### src/rtl/fxyz_pkg.sv
// Shared types and constants for the fxyz truth-table sweep sequencer.
package fxyz_pkg;
   typedef enum logic [1:0] {IDLE, HOLD, DONE} state_t;

   localparam int unsigned FXYZ_NVEC  = 8;
   localparam logic [7:0]  FXYZ_TRUTH = 8'hAE;

   localparam int unsigned IDX_W  = 3;
   localparam int unsigned ERR_W  = 4;
   localparam int unsigned WCNT_W = 4;
endpackage

### src/rtl/fxyz_settle_timer.sv
// Settle-time counter: counts cycles a vector has been held and flags the sample cycle.
module fxyz_settle_timer
   import fxyz_pkg::*;
#(
   parameter int unsigned SETTLE = 1
) (
   input  logic clk,
   input  logic reset,
   input  logic clear,
   input  logic en,
   output logic tc
);
   logic [WCNT_W-1:0] wcnt;

   assign tc = (wcnt == WCNT_W'(SETTLE - 1));

   // Wraps to zero on the sample cycle so the next vector starts its own count.
   always_ff @(posedge clk) begin
      if (reset || clear) begin
         wcnt <= '0;
      end else if (en) begin
         wcnt <= tc ? '0 : wcnt + WCNT_W'(1);
      end
   end
endmodule

### src/rtl/fxyz_sweep.sv
// Sweeps {x,y,z} through 0..7, samples s after a settle time and checks the captured truth table.
module fxyz_sweep
   import fxyz_pkg::*;
#(
   parameter logic [7:0]  EXPECTED = FXYZ_TRUTH,
   parameter int unsigned SETTLE   = 1
) (
   input  logic             clk,
   input  logic             reset,
   input  logic             start,
   input  logic             s,
   output logic             x,
   output logic             y,
   output logic             z,
   output logic             busy,
   output logic             done,
   output logic [7:0]       table_out,
   output logic             pass,
   output logic [ERR_W-1:0] err_count,
   output logic             err_valid,
   output logic [IDX_W-1:0] first_err_idx
);
   localparam logic [IDX_W-1:0] LAST = IDX_W'(FXYZ_NVEC - 1);

   state_t           state, state_next;
   logic [IDX_W-1:0] idx;
   logic             accept, strobe, tc, mismatch;
   logic [7:0]       captured;

   fxyz_settle_timer #(.SETTLE(SETTLE)) u_timer (
      .clk   (clk),
      .reset (reset),
      .clear (accept),
      .en    (busy),
      .tc    (tc)
   );

   always_ff @(posedge clk) begin
      if (reset) state <= IDLE;
      else       state <= state_next;
   end

   always_comb begin
      state_next = state;
      accept     = 1'b0;
      strobe     = 1'b0;
      busy       = 1'b0;
      done       = 1'b0;
      unique case (state)
         IDLE: begin
            if (start) begin
               accept     = 1'b1;
               state_next = HOLD;
            end
         end
         HOLD: begin
            busy = 1'b1;
            if (tc) begin
               strobe = 1'b1;
               if (idx == LAST) state_next = DONE;
            end
         end
         DONE: begin
            done       = 1'b1;
            state_next = IDLE;
         end
         default: state_next = IDLE;
      endcase
   end

   // Table including the bit being sampled now, so pass can be ready for the done cycle.
   always_comb begin
      captured      = table_out;
      captured[idx] = s;
      mismatch      = (s != EXPECTED[idx]);
   end

   always_ff @(posedge clk) begin
      if (reset || accept) begin
         idx           <= '0;
         table_out     <= '0;
         pass          <= 1'b0;
         err_count     <= '0;
         err_valid     <= 1'b0;
         first_err_idx <= '0;
      end else if (strobe) begin
         table_out <= captured;
         if (mismatch) begin
            if (err_count != ERR_W'(FXYZ_NVEC)) err_count <= err_count + ERR_W'(1);
            err_valid <= 1'b1;
            if (!err_valid) first_err_idx <= idx;
         end
         if (idx == LAST) pass <= (captured == EXPECTED);
         else             idx  <= idx + IDX_W'(1);
      end
   end

   assign {x, y, z} = idx;
endmodule

### config.mk
export PLATFORM = asap7
export DESIGN_NAME = fxyz_sweep
export DESIGN_NICKNAME = d
export VERILOG_FILES = /design/src/rtl/fxyz_pkg.sv /design/src/rtl/fxyz_settle_timer.sv /design/src/rtl/fxyz_sweep.sv
export SDC_FILE = /design/constraint.sdc
export NUM_CORES = 1
export LEC_CHECK = 0
export ABC_CLOCK_PERIOD_IN_PS = 210
export BUFFER_PORTS_ARGS = -buffer_cell BUFx2_ASAP7_75t_R
export CAP_MARGIN = 10
export CORE_AREA = 1 1 7 7.2
export CORNER = BC
export CTS_BUF_LIST = BUFx2_ASAP7_75t_R BUFx4_ASAP7_75t_R BUFx8_ASAP7_75t_R
export DETAILED_ROUTE_END_ITERATION = 12
export DIE_AREA = 0 0 8 8.2
export GPL_TIMING_DRIVEN = 0
export HOLD_SLACK_MARGIN = 5.0
export PLACE_DENSITY = 0.86
export SLEW_MARGIN = 20
export SYNTH_ARGS = -nofsm -noshare
export SYNTH_HDL_FRONTEND = slang
export SYNTH_SLANG_ARGS = --single-unit
### constraint.sdc
# times in ps, capacitances in fF
create_clock -name clk -period 210 [get_ports clk]
set_clock_uncertainty 5 [all_clocks]
set_input_delay 31.5 -clock clk [delete_from_list [all_inputs] [get_ports clk]]
set_output_delay 31.5 -clock clk [all_outputs]
set_load 1 [all_outputs]
==> run metrics, run 1 <==
endpoints failing setup 0; Die W approximately 8 um; # DRC 0; CTS max path bufs 2; DR vias 1490; H-tree lvl count 1; worst path arrival time approximately 160 ps; Avg Cell Area, Syn 0.123 um^2; I/O pins 26; Max Slew Vio Count 0; maximum clock frequency approximately 5100 MHz; mapped cell area 20.0 um^2; DRT Wirelength between 300 and 400 um; RSZ-0062 raised after global routing false; number of global-route vias before repair about 1.4k; CTS tree done; Max-Cap Viols 0; post-route setup TNS 0 ps; placed cell count between 200 and 250; P_leak ~16 nW; total gr overflow 0; Rows 22; cells on worst reg2reg path 6; Non-Filler Instances 237; Initial Util about 57%; Final GP Congestion 0.506; Post-synth ARST share 0%; Main synth FF type DFFHQNx1; worst-margin pin slew 44.0 ps; hold depth 3; Critical Path Source Type flop; CTS sink cnt 27; synth warn 1; hold_sp reset; status complete, no violations; most frequent cells in the layout BUFx2 (35), DFFHQNx1 (27), INVx1 (25); Ant. Diodes 0; worst-path fanout max 5; total track usage 6.49%; Antenna Nets Post-Route 0; Max Used Layer M5; WS Path Type flop to output pin; DR WL M3 around 160 um; post-cts resize count 0; Die H 8.20 um; Mapped Nets 167; first-pass GRT wire length 566 um; clock root buffer BUFx2; Hold Path Sink state[1]$_SDFFE_PP0P_; complex-gate fraction of the synthesized area a little under a fifth; DIE AREA about 66 um^2; WL M4 24 um; R2R setup slack 15 ps; DR iter-0 viols 77; CTS Buf Count 3; clock insertion delay at the later pin of the skew report between 30 and 40 ps; Simple-Gate Fraction of Synth Area a little under a third; post-DR wirelength/cell 1.41 um; Core ar. 35.3 um^2; commonest non-fill, non-tap cell in the layout BUFx2; reg-to-reg endpoint table_out[0]$_SDFFE_PP0P_; Rel. slew slack 86.2%; wl on M2 ~140 um; fraction of the mapped netlist area in adder cells 0%; worst hold path type input pin to flop; Period Utilization, post-route 93.2%; worst endpoint required time about 170 ps; DP Wirelength 268 um; Yosys cell types 26; final hold violations 0; worst reg2reg startpoint u_timer.wcnt[0]$_SDFFE_PP0P_; Via density 6.29; drt pass-1 iters 2; Clk pin slew, worst setup/hold paths 31 ps; Critical Path End Type output pin; P&R area growth vs syn 17.3%; nets 198; maximum vdd drop 0.00442 V; crit path time final a little under 200 ps; largest family of logic cells by synthesized area simple AND/OR/NAND/NOR gates; fraction of layout cells with a size suffix above 1 41.5%; sequential-to-total area share from yosys stat 39.3%; pin count of the biggest net entering global routing 15; XOR/XNOR share of the synthesized area 2.48%; P per Cell Area 14100 nW/um^2; Synth Instances ~160; port buffer count 25; synthesized flop and latch total 27
## stage by stage
stage	total power (W)	setup slack [ps]	cell area, um^2	utilization [%]	hold slack [ps]
4_1_cts	0.000332	14.6	23.5	66.6	8.44
5_1_grt	0.000338	7.68	23.5	66.6	7.58
2_1_floorplan	0.000246	21.1	20.0	-	22.9
3_3_place_gp	0.000255	9.98	23.1	65.5	38.9
6_report	0.000330	14.3	23.5	66.6	7.80
3_5_place_dp	0.000256	8.73	23.1	65.5	39.3
## registers in the layout, indices dropped and copies added, names as in the netlist, named ones only
name	count
u_timer.wcnt	4
err_count	4
idx	3
pass	1
state	2
err_valid	1
table_out	8
first_err_idx	3
## cells by family after synthesis
group / count (synthesis)
compound gates: 34
flops: 27
xor+xnor: 3
simple gates: 64
buf+inv: 35
## final cells by class
class	count	area, um^2
fill	192	11.8
multi-input combinational	101	10.3
sequential	27	7.87
timing repair buffer	26	1.90
tap	44	1.28
inverter	26	1.15
buffer	9	0.714
clock buffer	4	0.292
## cells in the mapped netlist, types with 2 or more instances
master | n | share of area, %
BUFx2 | 5 | 1.8
AOI21x1 | 4 | 2.3
OR3x4 | 3 | 2.0
AO21x1 | 7 | 3.1
AND3x1 | 17 | 7.4
OR4x1 | 5 | 2.5
NOR2x1 | 6 | 2.6
OR3x1 | 3 | 1.3
AND2x2 | 11 | 4.8
OA21x2 | 8 | 4.1
DFFHQNx1 | 27 | 39
OA211x2 | 12 | 7.0
BUFx3 | 4 | 1.7
AND4x1 | 3 | 1.5
NAND2x1 | 10 | 4.4
OAI21x1 | 2 | 1.2
OR4x2 | 2 | 1.2
INVx1 | 25 | 5.5
XOR2x2 | 2 | 1.6
## layer usage
layer	vias up	GRT usage, %
M1	610	-
M2	791	15.1
M3	69	12.9
M4	20	1.54
M5	0	2.05
M6	0	0
M7	-	0
## repair_timing
item | in CTS | in global routing
hold endpoints to repair | 2 | 0
setup buffers | 0 | 0
hold buffers | 1 | 0
## where the power goes
part	leakage, nW	switching [W]	internal [W]
sequential	4.44	0.00000230	0.000198
combinational	11.1	0.0000255	0.0000224
clock	0.174	0.0000563	0.0000257
## critical path, cell delays in order (launching register included)
cell      delay [ps]
DFFHQNx1          50
INVx1             19
NAND2x1           20
INVx1             15
BUFx2             17
## how the worst max path moves through the flow
| stage | start | to |
|---|---|---|
| 2_1_floorplan | u_timer.wcnt[0]$_SDFFE_PP0P_ | err_count[3]$_SDFFE_PP0P_ |
| 3_5_place_dp | s | err_count[3]$_SDFFE_PP0P_ |
| 6_report | state[0]$_SDFFE_PP0P_ | busy |
| 3_3_place_gp | s | err_count[3]$_SDFFE_PP0P_ |
| 4_1_cts | state[0]$_SDFFE_PP0P_ | busy |
| 5_1_grt | state[0]$_SDFFE_PP0P_ | busy |
Power figures use the tool's default switching activity.
==> inputs of run 2 (changes only) <==
CORE_AREA = 1 1 7.1 7.3   (was 1 1 7 7.2)
CTS_BUF_LIST = default   (was BUFx2_ASAP7_75t_R BUFx4_ASAP7_75t_R BUFx8_ASAP7_75t_R)
DIE_AREA = 0 0 8.1 8.3   (was 0 0 8 8.2)
PLACE_DENSITY = 0.85   (was 0.86)
==> run 2 against run 1 <==
Compared with the run above: via count up 1.0%; sequential share of layout area fell by 0.59 points; count of clock-buffer cells in the layout unchanged; worst setup slack lost 6.2 ps; die area is 2.5% higher; largest power group unchanged.
==> run metrics, run 2 (synthesis gave the netlist of run 1 again) <==
DRT Wirelength 372 um; CTS sink cnt 27; Critical Path End Type output pin; Period Utilization, post-route 96.1%; CP max-delay cell DFFHQNx1; WHS approximately 5.1 ps; number of global-route vias before repair 1484; Largest regs table_out (8), err_count (4), u_timer.wcnt (4); most frequent cells in the layout BUFx2 (34), DFFHQNx1 (27), INVx1 (25); total gr overflow 0; Rows 23; Die W 8.10 um; CTS tree done; pre-CTS setup slack 9.43 ps; Max-Cap Viols 0; Die H 8.30 um; crit path time final 202 ps; I/O pins 26; critical path's most frequent cell INVx1; Initial Util 53.3%; P per Cell Area around 17000 nW/um^2; Post-Layout Inst Area 23.9 um^2; worst path arrival time approximately 170 ps; CTS max path bufs 2; worst-path fanout max 5; post-DR wirelength/cell roughly 1.6 um; Top reg by flops table_out; RSZ-0062 raised after global routing false; Post-Place Cell Area 23.2 um^2; P&R area growth vs syn 19.4%; Clk pin slew, worst setup/hold paths 37 ps; CTS Buf Count 3; Max Slew Vio Count 0; Clock power frac 37.1%; DR vias 1505; Ant. Diodes 0; port buffer count 25; commonest non-fill, non-tap cell in the layout BUFx2; final hold violations 0; # DRC 0; worst endpoint required time 174 ps; post-route setup TNS 0 ps; Rel. slew slack 85.9%; Core ar. 37.6 um^2; clock root buffer BUFx2; DR iter-0 viols 8; endpoints failing setup 0; Logic pwr share between 10% and 20%; Final GP Congestion 0.504; H-tree lvl count 1; P_leak 16.1 nW; maximum vdd drop 0.00566 V; pin count of the biggest net entering global routing 17; WS Path Type flop to output pin; status complete, no violations; DIE AREA 67.2 um^2; Critical Path Source Type flop; fraction of layout cells with a size suffix above 1 slightly above 40%; Pint 0.000304 W; worst-margin pin slew 45.2 ps; maximum clock frequency about 5000 MHz; nets approximately 200; total track usage under 10%; worst hold path type input pin to flop; Psw 0.0000921 W; register share of total power 50.7%; CP max stage delay 52 ps; Antenna Nets Post-Route 0; DP Wirelength a little under 300 um; clock insertion delay at the later pin of the skew report about 40 ps; max reg flops 8; final worst slack 8.11 ps; post-cts resize count 0; first-pass GRT wire length between 600 and 700 um; sw frac about 23%; ordered list of cells on the worst path INVx1 > NAND2x1 > INVx1 > BUFx2; drt pass-1 iters 3; Via density 6.30
run 2: changes by cell type in the layout (fill, tap and decap cells not counted):
| cell | before | now |
|---|---|---|
| BUFx24 | 0 | 1 |
| BUFx2 | 35 | 34 |
run 2: worst max-delay path, delay by kind of cell, from the launching register on:
family	cells	cell delay [ps]
flops	1	52
simple gates	1	21
buf+inv	3	52
run 2: metal layers:
layer | vias up | wire length, um | track usage [%] | share of wire [%]
M2 | 787 | 134 | 14.7 | 36
M7 | - | 0 | 0 | 0
M5 | 0 | 10 | 2.10 | 2.7
M1 | 610 | - | - | -
M6 | 0 | 0 | 0 | 0
M3 | 92 | 188 | 15.4 | 51
M4 | 16 | 38 | 2.38 | 10
run 2: final timing paths:
| kind | slack (ps) | cells past startpoint | startpoint | end |
|---|---|---|---|---|
| max | 8 | 4 | state[0]$_SDFFE_PP0P_ | busy |
| min | 5 | 3 | reset | state[1]$_SDFFE_PP0P_ |
| max reg2reg | 11 | 5 | u_timer.wcnt[1]$_SDFFE_PP0P_ | table_out[0]$_SDFFE_PP0P_ |
| min reg2reg | 44 | 2 | err_count[2]$_SDFFE_PP0P_ | err_count[2]$_SDFFE_PP0P_ |
run 2: area by class of cell:
type                       instances  area, um^2
timing repair buffer              26        1.90
multi-input combinational        101        10.3
sequential                        27        7.87
tap                               46        1.34
inverter                          26        1.15
clock buffer                       4       0.656
buffer                             9       0.714
fill                             212        13.6
run 2: power groups by stage:
stage	Clock, W	Combinational, W	Sequential (W)
floorplan	0	0.0000384	0.000208
global placement	0	0.0000472	0.000208
detailed placement	0	0.0000478	0.000208
CTS	0.000148	0.0000484	0.000201
global route	0.000152	0.0000502	0.000201
finish	0.000147	0.0000483	0.000201
run 2: stage by stage:
stage	total power [W]	util, %	cells
detailed placement	0.000256	61.7	234
floorplan	0.000246	-	163
global placement	0.000255	61.7	234
CTS	0.000397	63.7	239
finish	0.000396	63.7	239
global route	0.000403	63.7	239
run 2: repair_timing:
action	4_1_cts	5_1_grt
endpoints found under the hold margin	2	0
setup buffers	0	0
hold buffers	1	0
==> inputs of run 3 (changes only) <==
ABC_AREA = 1   (was default)
CORE_AREA = 1 1 7.4 7.6   (was 1 1 7.1 7.3)
DIE_AREA = 0 0 8.4 8.6   (was 0 0 8.1 8.3)
PLACE_DENSITY = 0.83   (was 0.85)
==> run 3 against run 2 <==
Compared with the run above: cell area grew 7.0%; clock power is essentially flat; sequential share of layout area shrank 2.1 points; critical endpoint is now err_count[0]$_SDFFE_PP0P_.
==> run metrics, run 3 <==
clock insertion delay at the later pin of the skew report 40 ps; Mapped Nets about 170; DIE AREA 72.2 um^2; worst reg2reg startpoint u_timer.wcnt[0]$_SDFFE_PP0P_; top cells by area, synth DFFHQNx1 (36%), NAND2x1 (6.9%), OA21x2 (6.1%); drt pass-1 iters 3; Post-CTS Setup Bufs 0; post-route setup TNS 0 ps; total track usage under 10%; Avg Cell Area, Syn 0.128 um^2; hold depth 3; reg-to-reg endpoint err_count[0]$_SDFFE_PP0P_; Die W between 8 and 9 um; fraction of layout cells with a size suffix above 1 36.9%; Critical Path End Type flop; CTS sink cnt 27; Final GP Congestion about 0.50; Period Utilization, post-route around 90%; DR vias 1421; total gr overflow 0; Main synth FF type DFFHQNx1; crit path time final roughly 180 ps; max reg flops 8; post-DR wirelength/cell 1.43 um; WL M4 22 um; DR iter-0 viols 15; first-pass GRT wire length 619 um; maximum clock frequency 5430 MHz; largest area contributor in the netlist DFFHQNx1; Ant. Diodes 0; RSZ-0062 raised after global routing false; commonest non-fill, non-tap cell in the layout BUFx2; worst path arrival time 212 ps; Die H 8.60 um; Antenna Nets Post-Route 0; WHS 11.1 ps; pin count of the biggest net entering global routing 17; most frequent cells in the layout BUFx2 (29), DFFHQNx1 (27), INVx1 (23); DP Wirelength 293 um; Max-Cap Viols 0; mapped cell area approximately 22 um^2; # DRC 0; port buffer count 24; DR WL M3 approximately 190 um; CTS Buf Count 3; P&R area growth vs syn 17.9%; Initial Util 52.5%; Synth Instances roughly 170; most common cell in the netlist DFFHQNx1; P per Cell Area approximately 16000 nW/um^2; Post-synth ARST share 0%; endpoints failing setup 0; worst-margin pin slew 62.6 ps; Top reg by flops table_out; Core ar. approximately 41 um^2; I/O pins 26; status complete, no violations; Rel. slew slack 80.4%; synthesized flop and latch total 27; commonest cells in the netlist DFFHQNx1 (27), INVx1 (23), NAND2x1 (17), NOR2x1 (14), OA21x2 (13); Yosys cell types 31; wl on M2 128 um; Clk pin slew, worst setup/hold paths 37 ps; clock root buffer BUFx2; final hold violations 0; Max Slew Vio Count 0; CTS max path bufs 2; synth warn 1; maximum vdd drop 0.00469 V; sequential-to-total area share from yosys stat 36.3%; DRT Wirelength 353 um; number of global-route vias before repair 1500; R2R setup slack 26 ps; Largest regs table_out (8), err_count (4), u_timer.wcnt (4); worst endpoint required time 237 ps; cells on worst reg2reg path 7; Critical Path Source Type flop; P_leak roughly 16 nW; CTS tree done; Rows 24; Hold Path Sink table_out[4]$_SDFFE_PP0P_; Via density 5.78; worst hold path type input pin to flop; hold_sp s; H-tree lvl count 1; worst-path fanout max 5; nets 203; share of the synthesized area in the top cell type 36.3%; WS Path Type flop to flop
run 3: cell types whose count changed after synthesis, moves of 5 or more:
cell     change
OA211x2     -11
AND3x1       -9
NOR2x1       +8
NAND2x1      +7
AND2x2       -6
AOI21x1      +5
NAND2x2      +5
NOR3x1       +5
OA21x2       +5
run 3: kinds of logic after synthesis:
kind of cell	after synthesis	synth area share, %
AO/OA/AOI/OAI	42	22.0
XOR/XNOR	2	1.48
buffers and inverters	35	9.68
flip-flops	27	36.3
AND/OR/NAND/NOR	63	30.5
run 3: per-layer routing:
metal,vias up,GRT usage [%],share of wire [%]
M1,599,-,-
M2,758,12.7,36
M3,45,14.5,53
M4,19,2.07,6.2
M5,0,2.28,4.0
M6,0,0,0
M7,-,0,0
run 3: worst max-delay path by stage:
stage | from | to | slack (ps) | cells after the start
after global placement | u_timer.wcnt[0]$_SDFFE_PP0P_ | err_count[3]$_SDFFE_PP0P_ | 29 | 7
after floorplan | u_timer.wcnt[0]$_SDFFE_PP0P_ | err_count[3]$_SDFFE_PP0P_ | 35 | 7
final | u_timer.wcnt[0]$_SDFFE_PP0P_ | err_count[0]$_SDFFE_PP0P_ | 26 | 7
after detailed placement | u_timer.wcnt[0]$_SDFFE_PP0P_ | err_count[3]$_SDFFE_PP0P_ | 25 | 7
after global routing | u_timer.wcnt[0]$_SDFFE_PP0P_ | err_count[0]$_SDFFE_PP0P_ | 17 | 7
after CTS | u_timer.wcnt[0]$_SDFFE_PP0P_ | err_count[0]$_SDFFE_PP0P_ | 26 | 7
run 3: what timing repair did:
item,CTS,global route
hold endpoints to repair,2,0
setup endpoints to repair,0,0
gates resized for setup,0,0
hold buffers,1,0
run 3: layout make-up:
type | count | area (um^2)
well taps | 48 | 1.40
fillers | 229 | 15.7
multi-input cells | 107 | 11.7
repair buffers | 25 | 1.82
clock buffers | 4 | 0.656
flip-flops and latches | 27 | 7.87
plain buffers | 5 | 0.539
inverters | 30 | 1.56
run 3: per-stage QoR:
| step | setup slack, ps | utilization, % | power [W] | cells | cell area, um^2 |
|---|---|---|---|---|---|
| 2_1_floorplan | 34.7 | - | 0.000267 | 169 | 21.7 |
| 3_3_place_gp | 28.7 | 60.2 | 0.000277 | 241 | 24.8 |
| 3_5_place_dp | 25.0 | 60.2 | 0.000278 | 241 | 24.8 |
| 4_1_cts | 25.6 | 61.9 | 0.000420 | 246 | 25.6 |
| 5_1_grt | 17.0 | 61.9 | 0.000427 | 246 | 25.6 |
| 6_report | 25.8 | 61.9 | 0.000418 | 246 | 25.6 |
run 3: report_power, final:
group | switching [W] | total (W) | internal [W]
Sequential | 0.00000419 | 0.000205 | 0.000201
Clock | 0.0000643 | 0.000148 | 0.0000833
Combinational | 0.0000398 | 0.0000652 | 0.0000254
run 3: critical path, stage by stage, from the launching register on:
cell	delay, ps
DFFHQNx1	52
NAND2x1	24
NOR2x2	16
NAND2x2	16
NOR2x2	18
NAND2x2	12
OA21x2	17
OA21x2	16
